<file path="src/rtl/nv_nvdla_cdp_dp_rdma_ingress.sv">
// CDP RDMA ingress: accepts read-DMA beats for one layer, tags each beat with
// line/surface/layer end flags from the latched cube geometry, and buffers
// them in a 2-entry FIFO toward the CDP datapath.
//
// state | meaning
// IDLE  | waiting for reg2dp_op_en; input not ready
// RUN   | accepting beats and advancing the w/h/s position counters
// DRAIN | layer_end beat accepted; waiting for the FIFO to empty
module nv_nvdla_cdp_dp_rdma_ingress #(
    parameter int DATA_W = 64
) (
    input  logic              nvdla_core_clk,
    input  logic              nvdla_core_rst,
    input  logic              reg2dp_op_en,
    input  logic [12:0]       reg2dp_width,
    input  logic [12:0]       reg2dp_height,
    input  logic [12:0]       reg2dp_channel,
    input  logic              cdp_rdma2dp_valid,
    output logic              cdp_rdma2dp_ready,
    input  logic [86:0]       cdp_rdma2dp_pd,
    output logic              dp_in_valid,
    input  logic              dp_in_ready,
    output logic [DATA_W+2:0] dp_in_pd,
    output logic              dp2reg_done,
    output logic              dp2reg_err
);

    localparam logic [1:0] ST_IDLE  = 2'd0;
    localparam logic [1:0] ST_RUN   = 2'd1;
    localparam logic [1:0] ST_DRAIN = 2'd2;

    logic [1:0]        state_q, state_d;
    logic [12:0]       width_q, width_d;
    logic [12:0]       height_q, height_d;
    logic [9:0]        surf_q, surf_d;
    logic [12:0]       w_cnt_q, w_cnt_d;
    logic [12:0]       h_cnt_q, h_cnt_d;
    logic [9:0]        s_cnt_q, s_cnt_d;
    logic [1:0]        cnt_q, cnt_d;
    logic              wr_ptr_q, wr_ptr_d;
    logic              rd_ptr_q, rd_ptr_d;
    logic [DATA_W+2:0] mem_q [2];
    logic [DATA_W+2:0] mem_d [2];
    logic              err_q, err_d;

    logic start;
    logic push;
    logic pop;
    logic line_end;
    logic surf_end;
    logic layer_end;
    logic unused_inputs;

    // Upper payload bits and the sub-surface channel bits carry no meaning here.
    assign unused_inputs = ^{cdp_rdma2dp_pd[86:DATA_W], reg2dp_channel[2:0]};

    // FSM state register.
    always_ff @(posedge nvdla_core_clk or posedge nvdla_core_rst) begin
        if (nvdla_core_rst) begin
            state_q <= ST_IDLE;
        end else begin
            state_q <= state_d;
        end
    end

    // FSM next-state logic; op_en is only sampled in IDLE.
    always_comb begin
        state_d = state_q;
        case (state_q)
            ST_IDLE:  if (reg2dp_op_en) state_d = ST_RUN;
            ST_RUN:   if (push && layer_end) state_d = ST_DRAIN;
            ST_DRAIN: if (cnt_q == 2'd0) state_d = ST_IDLE;
            default:  state_d = ST_IDLE;
        endcase
    end

    // FSM outputs; input ready looks only at registered occupancy.
    always_comb begin
        start             = (state_q == ST_IDLE) && reg2dp_op_en;
        cdp_rdma2dp_ready = (state_q == ST_RUN) && (cnt_q != 2'd2);
        dp2reg_done       = (state_q == ST_DRAIN) && (cnt_q == 2'd0);
    end

    assign push        = cdp_rdma2dp_valid && cdp_rdma2dp_ready;
    assign dp_in_valid = (cnt_q != 2'd0);
    assign dp_in_pd    = mem_q[rd_ptr_q];
    assign pop         = dp_in_valid && dp_in_ready;
    assign dp2reg_err  = err_q;

    // Position flags for the beat being accepted, from shadow geometry only.
    always_comb begin
        line_end  = (w_cnt_q == width_q);
        surf_end  = line_end && (h_cnt_q == height_q);
        layer_end = surf_end && (s_cnt_q == surf_q);
    end

    // Shadow geometry, position counters and protocol-error flag.
    always_comb begin
        width_d  = width_q;
        height_d = height_q;
        surf_d   = surf_q;
        w_cnt_d  = w_cnt_q;
        h_cnt_d  = h_cnt_q;
        s_cnt_d  = s_cnt_q;
        err_d    = err_q;
        if (start) begin
            width_d  = reg2dp_width;
            height_d = reg2dp_height;
            surf_d   = reg2dp_channel[12:3];
            w_cnt_d  = '0;
            h_cnt_d  = '0;
            s_cnt_d  = '0;
            err_d    = 1'b0;
        end else begin
            if (cdp_rdma2dp_valid && (state_q != ST_RUN)) begin
                err_d = 1'b1;
            end
            if (push) begin
                if (layer_end) begin
                    w_cnt_d = '0;
                    h_cnt_d = '0;
                    s_cnt_d = '0;
                end else if (surf_end) begin
                    w_cnt_d = '0;
                    h_cnt_d = '0;
                    s_cnt_d = s_cnt_q + 10'd1;
                end else if (line_end) begin
                    w_cnt_d = '0;
                    h_cnt_d = h_cnt_q + 13'd1;
                end else begin
                    w_cnt_d = w_cnt_q + 13'd1;
                end
            end
        end
    end

    // Two-entry FIFO bookkeeping; the beat is stored together with its flags.
    always_comb begin
        mem_d    = mem_q;
        wr_ptr_d = wr_ptr_q;
        rd_ptr_d = rd_ptr_q;
        cnt_d    = cnt_q;
        if (push) begin
            mem_d[wr_ptr_q] = {layer_end, surf_end, line_end, cdp_rdma2dp_pd[DATA_W-1:0]};
            wr_ptr_d        = ~wr_ptr_q;
        end
        if (pop) begin
            rd_ptr_d = ~rd_ptr_q;
        end
        case ({push, pop})
            2'b10:   cnt_d = cnt_q + 2'd1;
            2'b01:   cnt_d = cnt_q - 2'd1;
            default: cnt_d = cnt_q;
        endcase
    end

    // Datapath registers.
    always_ff @(posedge nvdla_core_clk or posedge nvdla_core_rst) begin
        if (nvdla_core_rst) begin
            width_q  <= '0;
            height_q <= '0;
            surf_q   <= '0;
            w_cnt_q  <= '0;
            h_cnt_q  <= '0;
            s_cnt_q  <= '0;
            err_q    <= 1'b0;
            cnt_q    <= '0;
            wr_ptr_q <= 1'b0;
            rd_ptr_q <= 1'b0;
            mem_q[0] <= '0;
            mem_q[1] <= '0;
        end else begin
            width_q  <= width_d;
            height_q <= height_d;
            surf_q   <= surf_d;
            w_cnt_q  <= w_cnt_d;
            h_cnt_q  <= h_cnt_d;
            s_cnt_q  <= s_cnt_d;
            err_q    <= err_d;
            cnt_q    <= cnt_d;
            wr_ptr_q <= wr_ptr_d;
            rd_ptr_q <= rd_ptr_d;
            mem_q[0] <= mem_d[0];
            mem_q[1] <= mem_d[1];
        end
    end

endmodule
</file>
<file path="config.mk">
export PLATFORM = asap7
export DESIGN_NAME = nv_nvdla_cdp_dp_rdma_ingress
export DESIGN_NICKNAME = d
export VERILOG_FILES = /design/src/rtl/nv_nvdla_cdp_dp_rdma_ingress.sv
export SDC_FILE = /design/constraint.sdc
export NUM_CORES = 1
export LEC_CHECK = 0
export BUFFER_PORTS_ARGS = -buffer_cell BUFx2_ASAP7_75t_R
export CELL_PAD_IN_SITES_DETAIL_PLACEMENT = 1
export CELL_PAD_IN_SITES_GLOBAL_PLACEMENT = 2
export CORE_UTILIZATION = 39
export CORNER = BC
export DETAILED_ROUTE_END_ITERATION = 8
export GPL_TIMING_DRIVEN = 1
export HOLD_SLACK_MARGIN = 2.0
export PLACE_DENSITY_LB_ADDON = 0.15
export SYNTH_ARGS = -nofsm -noshare
export SYNTH_HDL_FRONTEND = slang
export SYNTH_SLANG_ARGS = --single-unit
</file>
<file path="constraint.sdc">
# times in ps, capacitances in fF
create_clock -name nvdla_core_clk -period 720 [get_ports nvdla_core_clk]
set_input_delay 180 -clock nvdla_core_clk [delete_from_list [all_inputs] [get_ports nvdla_core_clk]]
set_output_delay 180 -clock nvdla_core_clk [all_outputs]
set_load 2 [all_outputs]
</file>
==> results of run 1 <==
[worst max-delay path: stages, from the launching register on]
cell and delay [ps]:
DFFASRHQNx1 110, BUFx3 56, NAND2x1 20, OA21x2 18, BUFx2 16
[through the flow]
step                      instance area [um^2]  std cells  hold WS, ps
final                                      190       1591         44.0
after global routing                       190       1591         44.8
after CTS                                  189       1589         43.9
after detailed placement                   183       1545         43.5
after global placement                     183       1545         43.3
after floorplan                            170       1279         40.4
[final timing paths]
kind	start	endpoint	slack, ps	depth (start not counted)
max	rd_ptr_q	dp_in_pd[46]	226	4
min	w_cnt_q[12]	w_cnt_q[12]	44	1
max reg2reg	cnt_q[0]	mem_q[82]	374	6
min reg2reg	w_cnt_q[12]	w_cnt_q[12]	44	1
max in group asynchronous	nvdla_core_rst	mem_q[16]	457	3
min in group asynchronous	nvdla_core_rst	s_cnt_q[7]	143	2
[cell families (layout without fill, tap and decap cells)]
| logic type | count (synthesis) | in the layout | share of synthesized area |
|---|---|---|---|
| compound gates | 313 | 313 | 0.207 |
| xor+xnor | 44 | 44 | 0.0441 |
| buf+inv | 160 | 324 | 0.0571 |
| flops | 213 | 213 | 0.504 |
| other cells | 1 | 213 | 0.000273 |
| simple gates | 336 | 336 | 0.188 |
[cells in the mapped netlist (6+ instances only)]
cell type    number
OA21x2          246
BUFx2            63
AND3x1           15
OAI21x1          18
INVx1            94
AO21x1           19
NAND2x1         245
OR5x1             6
OR2x2             6
OA211x2          11
OR3x1            20
AND2x2           11
DFFASRHQNx1     213
XNOR2x2          15
XOR2x2           28
OR4x1            13
NOR2x1           11
[where the power goes]
part           switching [mW]  internal (mW)  total [mW]
registers               0.149          0.663       0.812
logic                   0.406          0.504       0.911
clock network           0.158          0.236       0.394
total                   0.713           1.40        2.12
[flip-flops by register name, indices dropped and copies added (netlist names)]
signal,flops
s_cnt_q,10
width_q,13
wr_ptr_q,1
dp2reg_err,1
rd_ptr_q,1
surf_q,10
mem_q,134
cnt_q,2
state_q,2
h_cnt_q,13
w_cnt_q,13
height_q,13
[final cells by class]
class                      instances  area, um^2  area share
clock buffer                      44        6.78      0.0357
inverter                          94        4.14      0.0218
multi-input combinational        693        70.4       0.370
sequential                       213        80.7       0.425
tap                              148        4.32      0.0227
tie                              213        9.32      0.0490
timing repair buffer             186        14.4      0.0756
[routing by layer]
metal  part of all wire  vias to the layer above  track usage
M1                    -                     3999            -
M2                 0.42                     5860        0.189
M3                 0.46                      366        0.150
M4                0.067                      132       0.0225
M5                0.049                        2       0.0277
M6                    0                        0            0
M7                    0                        -            0
==> impl_results.md, run 1 <==
- Primary FF master, synth: DFFASRHQNx1
- Clock sinks: 213
- Vias per Instance: 6.51
- DP Wirelength: 2.23 mm
- Pre-Repair DR Iteration Count: 4
- Core area: 404 um^2
- Worst slew margin: 0.296
- PD cells: 11100 nW/um^2
- M2 WL: 1.36 mm
- Synth area leaders: DFFASRHQNx1, OA21x2, NAND2x1
- Most frequent cells in the layout: OA21x2, NAND2x1, DFFASRHQNx1, TIEHIx1, BUFx2
- Die area: 496 um^2
- WL M4: 218 um
- Yosys warnings: 1
- CP arrival: 314 ps
- Startpoint types: register
- Fin crit share: 0.687
- H-Tree Depth: 1
- N_diodes: 0
- Total gr overflow: 0
- I/O Buffers: 175
- Setup_tns: 0 ps
- Fin util: 0.471
- Setup WS pre-CTS: 280 ps
- Final Hold Vio Count: 0
- Post-Syn Area per Cell: 0.150 um^2
- All-Layer GR Usage: 0.0790
- Root Driver: BUFx4
- Share of synthesized flip-flops with an asynchronous set or reset: 1.00
- Mapped Area: 160 um^2
- RSZ-0062 raised after global routing: false
- Fmax: 2020 MHz
- CTS Hold Bufs: 0
- Initial Utilization: 0.397
- CTS Buffer Depth: 3
- Total clock buffers created by CTS: 26
- Largest net degree at the start of global routing: 135
- Sequential share of the synthesized area: 0.504
- Gpl congestion: 0.536
- Max FO, Critical Path: 29
- Die H: 22.3 um
- Most common cell after layout, fill and taps aside: OA21x2
- Antenna Nets Post-Route: 0
- Final setup fails: 0
- Status: finished clean
- Residual DRC: 0
- Total Power: 2.12 mW
- FP Rows: 74
- Fin. max-slew vios: 0
- Worst EP required: 540 ps
- Fin crit period: 494 ps
- Yosys cell types: 32
- Area growth, synth to finish: 18.6%
- Initial drt markers: 168
- Flops & latches, synth: 213
- WL M3: 1.51 mm
- Die Width: 22.3 um
- Routed WL per cell: 2.05 um
- Number of global-route vias before repair: 9862
- VDD IR-drop max: 2.73 mV
- CTS tree: built
- Worst-Margin Slew: 225 ps
- Worst skew pair latency: 74 ps
- Max_cap viols: 0
- Clk pin slew, worst setup/hold paths: 11 ps
- Fin nets: 1558
- Fillers: 2660
- # Post-CTS Setup Buffers: 0
- Layout Skew: 5.96 ps
- Min-Delay Path Class: register to register
- Leak pwr: 98.6 nW
- Global-route wire length before repair: 5.19 mm
- DR vias: 10400
- Area share of the largest cell type after synthesis: 0.504
- Final wirelength: 3.25 mm
- Area leader, netlist: DFFASRHQNx1
- Crit Path Class: register to output pin
- Post-Syn Instances: 1067
- Post-CTS sizing: 0
- Share of cells above drive strength 1: 0.385
- Num ports: 202
- CP Capture Type: output pin
- Setup ws final: 226 ps
Power figures use the tool's default switching activity.
==> run 2: changes to the inputs <==
ABC_AREA = 1   (was unset)
CORE_UTILIZATION = 35   (was 39)
clock period = 411 ps   (was 720 ps; I/O delays follow)
==> run 2 against run 1 <==
Net effect:
- sequential power increased by 63%
- critical path depth unchanged
- largest power group unchanged
- die area increased by 11%
- clock skew increased by 1.6 ps
- hold slack improved by 1.9 ps
- non-clock buffer count increased by 5
- design area about the same
- register-to-register slack got worse by 240 ps
- routed wire length about the same
- critical endpoint is now dp_in_pd[32]
- global-route usage decreased by 0.77 points
- synthesized cell count increased by 2.8%
==> impl_results.md, run 2 <==
- Status: finished clean
- Total Power: 3.47 mW (+64%)
- CP Capture Type: output pin
- Mapped Area: 160 um^2 (+0.14%)
- RSZ-0062 raised after global routing: false
- Antenna Nets Post-Route: 0 (unchanged)
- Leak pwr: 91.9 nW (-6.7%)
- Top-count cell post-synth: NOR2x1
- Number of global-route vias before repair: 9835 (-0.27%)
- Commonest cells in the netlist: NOR2x1, AO21x1, DFFASRHQNx1
- H-Tree Depth: 1 (unchanged)
- Total clock buffers created by CTS: 14 (-46%)
- Most frequent cells in the layout: NOR2x1, AO21x1, DFFASRHQNx1, TIEHIx1, BUFx2
- Final setup fails: 0 (unchanged)
- Post-CTS sizing: 0 (unchanged)
- FF-to-FF End: h_cnt_q[1]
- CP endpoint: dp_in_pd[32]
- Fin crit period: 333 ps
- Share of synthesized flip-flops with an asynchronous set or reset: 1.00 (unchanged)
- FP Rows: 79 (+6.8%)
- Root Driver: BUFx8
- Gpl congestion: 0.525 (-2.1%)
- Initial Utilization: 0.352 (-0.0453)
- Final Hold Vio Count: 0 (unchanged)
- Setup_tns: 0 ps (unchanged)
- Most common cell after layout, fill and taps aside: NOR2x1
- Cells on worst reg2reg path: 8 (+2)
- Fin. max-slew vios: 0 (unchanged)
- DR vias: 10100 (-2.3%)
- Crit path from: rd_ptr_q
- WL M4: 227 um (+4.1%)
- Area leader, netlist: DFFASRHQNx1
- Residual DRC: 0 (unchanged)
- Largest register FFs: 134 (unchanged)
- Area growth, synth to finish: 18.4%
- Crit Path Class: register to output pin
- Clk pin slew, worst setup/hold paths: 14 ps (+3 ps)
- Area share of the largest cell type after synthesis: 0.503 (-0.000687)
- Yosys cell types: 31 (-3.1%)
- Worst-Margin Slew: 174 ps (-51.5 ps)
- Initial drt markers: 222 (+32%)
- Fillers: 2851 (+7.2%)
- Fin nets: 1587 (+1.9%)
- Synth area leaders: DFFASRHQNx1, NOR2x1, AO21x1
- Sequential share of the synthesized area: 0.503 (-0.000687)
- Global-route wire length before repair: 5.20 mm (+0.12%)
- Share of cells above drive strength 1: 0.208 (-0.178)
- Num ports: 202 (unchanged)
- Reg-to-reg startpoint: state_q[0]
- Post-Syn Instances: 1097 (+2.8%)
- # Post-CTS Setup Buffers: 0 (unchanged)
- R2R Setup Slk: 133 ps (-241 ps)
- Worst EP required: 308 ps (-232 ps)
- Startpoint types: register
- Final wirelength: 3.25 mm (about the same)
- Min-Delay Path Class: register to register
- All-Layer GR Usage: 0.0713 (-0.00767)
- Core area: 456 um^2 (+13%)
- Clock sinks: 213 (unchanged)
- Setup ws final: 77.9 ps (-148 ps)
- VDD IR-drop max: 6.39 mV (+130%)
- M2 WL: 1.36 mm (about the same)
- Total gr overflow: 0 (unchanged)
- Routed WL per cell: 2.01 um (-1.9%)
- Die area: 548 um^2 (+11%)
- Die H: 23.4 um (+5.1%)
- Die Width: 23.4 um (+5.1%)
- CTS Hold Bufs: 0 (unchanged)
- Flops & latches, synth: 213 (unchanged)
- Post-Syn Area per Cell: 0.146 um^2 (-2.6%)
- WL M3: 1.54 mm (+1.9%)
- PD cells: 18300 nW/um^2 (+64%)
- N_diodes: 0 (unchanged)
- CTS Buffer Depth: 3 (unchanged)
- Primary FF master, synth: DFFASRHQNx1
- Setup WS pre-CTS: 77.4 ps (-203 ps)
- Worst slew margin: 0.457 (+0.161)
- Vias per Instance: 6.24 (-4.1%)
- Largest net degree at the start of global routing: 69 (-49%)
- Fin crit share: 0.810
- Yosys warnings: 1 (unchanged)
- Fin util: 0.417 (-0.0544)
- Register name with the most flops: mem_q
- DP Wirelength: 2.29 mm (+2.5%)
- CP arrival: 230 ps (-84 ps)
- Pre-Repair DR Iteration Count: 4 (unchanged)
- CTS tree: built
- Fmax: 3000 MHz
- Layout Skew: 7.55 ps (+1.59 ps)
- Max_cap viols: 0 (unchanged)
- Max FO, Critical Path: 32 (+10%)
- Worst skew pair latency: 64 ps (-9 ps)
- I/O Buffers: 175 (unchanged)
run 2: cell count changes in the layout (fill, tap and decap cells not counted), sizes merged, moves of 6 or more:
cell / change
BUF: -20
NAND2: -201
OA211: -11
XNOR2: +12
OR4: -8
OAI21: +6
NOR2: +257
INV: +15
OR3: -20
OR5: -6
OA21: -241
AO21: +231
NAND3: +10
run 2: metrics by stage:
| stage | instances | area (um^2) | hold WS (ps) |
|---|---|---|---|
| 2_1_floorplan | 1309 | 170 | 43.9 |
| 3_3_place_gp | 1598 | 185 | 45.2 |
| 3_5_place_dp | 1598 | 185 | 45.5 |
| 4_1_cts | 1621 | 190 | 44.9 |
| 5_1_grt | 1621 | 190 | 45.3 |
| 6_report | 1621 | 190 | 45.9 |
run 2: worst min-delay path by stage:
| stage | from | endpoint | slack [ps] | depth (start not counted) |
|---|---|---|---|---|
| 5_1_grt | reg2dp_width[2] | width_q[2] | 45 | 2 |
| 6_report | w_cnt_q[12] | w_cnt_q[12] | 46 | 1 |
| 3_5_place_dp | w_cnt_q[12] | w_cnt_q[12] | 46 | 1 |
| 2_1_floorplan | w_cnt_q[12] | w_cnt_q[12] | 44 | 1 |
| 3_3_place_gp | w_cnt_q[12] | w_cnt_q[12] | 45 | 1 |
| 4_1_cts | reg2dp_width[2] | width_q[2] | 45 | 2 |
run 2: layout make-up:
cell class                      count  area (um^2)  area share
Tie cell                          213         9.32      0.0490
Inverter                          105         4.72      0.0249
Timing Repair Buffer              191         14.7      0.0776
Clock inverter                      4        0.321     0.00169
Tap cell                          158         4.61      0.0242
Sequential cell                   213         80.7       0.425
Clock buffer                       19         5.19      0.0273
Multi-Input combinational cell    718         70.4       0.370
run 2: cells by family (layout without fill, tap and decap cells):
group           count (synthesis)  count (layout)  synth area share
buf+inv                       165             319            0.0589
simple gates                  362             362             0.206
compound gates                298             298             0.173
flops                         213             213             0.503
xor+xnor                       58              58            0.0583
other cells                     1             213          0.000273
run 2: critical path, stage by stage (launching register included):
cell and delay, ps:
DFFASRHQNx1 58, BUFx3 44, NOR2x1 18, AO21x1 20
BUFx2 17
run 2: metal layers:
metal,part of all wire,track usage,vias to the layer above
M7,0,0,-
M6,0,0,0
M5,0.037,0.0184,0
M4,0.070,0.0215,116
M3,0.47,0.142,373
M2,0.42,0.169,5652
M1,-,-,3979
run 2: power breakdown:
| part | internal (mW) | switching [mW] | leakage, nW |
|---|---|---|---|
| combinational | 0.746 | 0.761 | 61.7 |
| clock | 0.358 | 0.289 | 5.36 |
| sequential | 1.09 | 0.228 | 24.9 |
| total | 2.19 | 1.28 | 91.9 |
==> run 3: changes to the inputs <==
clock period = 270 ps   (was 411 ps; I/O delays follow)
==> run 3 against run 2 <==
Net effect:
- global-route usage up 0.15 points
- highest routed layer unchanged
- sequential cell count unchanged
- sequential power up 51%
- design area up 1.6%
- critical path type unchanged
- routed wire length up 1.0%
- die area unchanged
- largest cell class unchanged
- cell count up 1.7%
- clock power up 50%
- critical endpoint is now dp_in_pd[52]
==> impl_results.md, run 3 (synthesized netlist as in run 2, its figures left out) <==
- CTS tree: built
- Inst Count DP: 1623 (+1.6%)
- Critical-path top delay cell: DFFASRHQNx1
- RSZ-0062 raised after global routing: true
- DP Wirelength: 2.43 mm (+6.0%)
- Total gr overflow: 0 (unchanged)
- Final setup fails: 0 (unchanged)
- Worst-Margin Slew: 175 ps (+1.20 ps)
- Fmax: 3750 MHz
- Clock sinks: 213 (unchanged)
- Final Non-Filler Cells: 1648 (+1.7%)
- Most frequent cells in the layout: NOR2x1, AO21x1, DFFASRHQNx1, TIEHIx1, BUFx2
- Routed WL per cell: 1.99 um (-0.61%)
- Clk pin slew, worst setup/hold paths: 17 ps (+3 ps)
- Residual DRC: 0 (unchanged)
- Largest register FFs: 134 (unchanged)
- Fin nets: 1614 (+1.7%)
- CP Capture Type: output pin
- Die H: 23.4 um (unchanged)
- Register name with the most flops: mem_q
- Min-Delay Path Class: primary input to async pin
- N_diodes: 0 (unchanged)
- Status: finished clean
- Fin util: 0.423 (+0.00665)
- Worst EP required: 203 ps (-106 ps)
- Total Power: 5.36 mW (+54%)
- Die Width: 23.4 um (unchanged)
- Final Hold Vio Count: 0 (unchanged)
- Global-route wire length before repair: 5.31 mm (+2.2%)
- Crit Path Class: register to output pin
- Fin crit share: 0.988
- CTS Hold Bufs: 0 (unchanged)
- M3 usage: 0.146 (+0.00396)
- Max FO, Critical Path: 19 (-41%)
- Hold_ws: 7.75 ps (-38.1 ps)
- H-Tree Depth: 1 (unchanged)
- Num ports: 202 (unchanged)
- Setup ws final: 3.23 ps (-74.7 ps)
- Initial Utilization: 0.352 (unchanged)
- VDD IR-drop max: 11.3 mV (+77%)
- CTS Buffer Depth: 3 (unchanged)
- Final wirelength: 3.29 mm (+1.0%)
- Area growth, synth to finish: 20.3%
- FP Rows: 79 (unchanged)
- Number of global-route vias before repair: 10100 (+3.0%)
- Core area: 456 um^2 (unchanged)
- All-Layer GR Usage: 0.0729 (+0.00153)
- DR vias: 10300 (+1.3%)
- Fin crit period: 267 ps
- Final Instance Area: 193 um^2 (+1.6%)
- CP max stage delay: 46 ps (-13 ps)
- Largest net degree at the start of global routing: 73 (+5.8%)
- GR Layer Usage M2: 0.170 (+0.00183)
- Setup_tns: 0 ps (unchanged)
- Antenna Nets Post-Route: 0 (unchanged)
- Setup WS pre-CTS: 22.7 ps (-54.7 ps)
- GRT Max-Usage Layer: M2
- Worst slew margin: 0.453 (-0.00374)
- Vias per Instance: 6.22 (-0.33%)
- PD cells: 27800 nW/um^2 (+52%)
- Most common cell after layout, fill and taps aside: NOR2x1
- Startpoint types: register
- Die area: 548 um^2 (unchanged)
- CP arrival: 199 ps (-31 ps)
- I/O Buffers: 175 (unchanged)
- Crit-path cells: BUFx6f, BUFx6f, NOR2x1, AO21x1, BUFx2
- Initial drt markers: 223 (+0.45%)
- Worst skew pair latency: 63 ps (about the same)
- Layout Skew: 6.03 ps (-1.52 ps)
- Placed inst area: 187 um^2 (+1.5%)
- Root Driver: BUFx8
- Total clock buffers created by CTS: 14 (unchanged)
- Leak pwr: 95.0 nW (+3.3%)
- CP dominant cell by count: BUFx6f
- GR M4 Demand/Resource: 0.0239 (+0.00245)
- Max_cap viols: 0 (unchanged)
- Pre-Repair DR Iteration Count: 3 (-1)
- Gpl congestion: 0.527 (+0.44%)
- Share of cells above drive strength 1: 0.222 (+0.0144)
- Fin. max-slew vios: 0 (unchanged)
-- run 3: changes by cell type in the layout (fill, tap and decap cells not counted) --
cell	before	now
BUFx2	175	179
BUFx3	6	22
INVx4	3	1
INVx3	2	0
BUFx12f	0	1
BUFx12	2	1
BUFx6f	10	20
BUFx8	5	6
-- run 3: repair_timing --
item	4_1_cts	5_1_grt
setup buffers	2	0
endpoints found under the setup margin	67	63
cloned	0	0
resized for setup	3	0
-- run 3: critical path: cells and delay by family, from the launching register on --
kind	cells	cell delay, ps
buffers and inverters	3	53
DFF	1	46
AOI/OAI and AO/OA	1	18
and+or+nand+nor	1	12
-- run 3: layer usage --
metal	share of wire	vias up	routed length, um
M3	0.47	335	1560
M6	0	0	0
M5	0.038	0	125
M2	0.42	5776	1370
M7	0	-	0
M1	-	4031	-
M4	0.070	113	231
-- run 3: power breakdown --
part	internal, mW	switching (mW)	total, mW
Sequential	1.66	0.335	1.99
Combinational	1.21	1.19	2.40
Clock	0.547	0.421	0.968
-- run 3: area by class of cell --
cell class / count / area [um^2]
tie cells: 213 / 9.32
repair buffers: 218 / 17.9
clock buffers: 23 / 5.42
inverters: 105 / 4.72
fillers: 2848 / 263
multi-input cells: 718 / 70.4
flip-flops and latches: 213 / 80.7
well taps: 158 / 4.61
-- run 3: final timing paths --
kind	slack [ps]	cells after the start	to	start
setup / recovery	3	5	dp_in_pd[52]	rd_ptr_q
hold / removal	8	2	width_q[3]	nvdla_core_rst
setup reg to reg	28	8	h_cnt_q[7]	w_cnt_q[9]
hold reg to reg	46	1	w_cnt_q[12]	w_cnt_q[12]
max in group asynchronous	168	3	mem_q[0]	nvdla_core_rst
min in group nvdla_core_clk	14	2	width_q[3]	reg2dp_width[3]
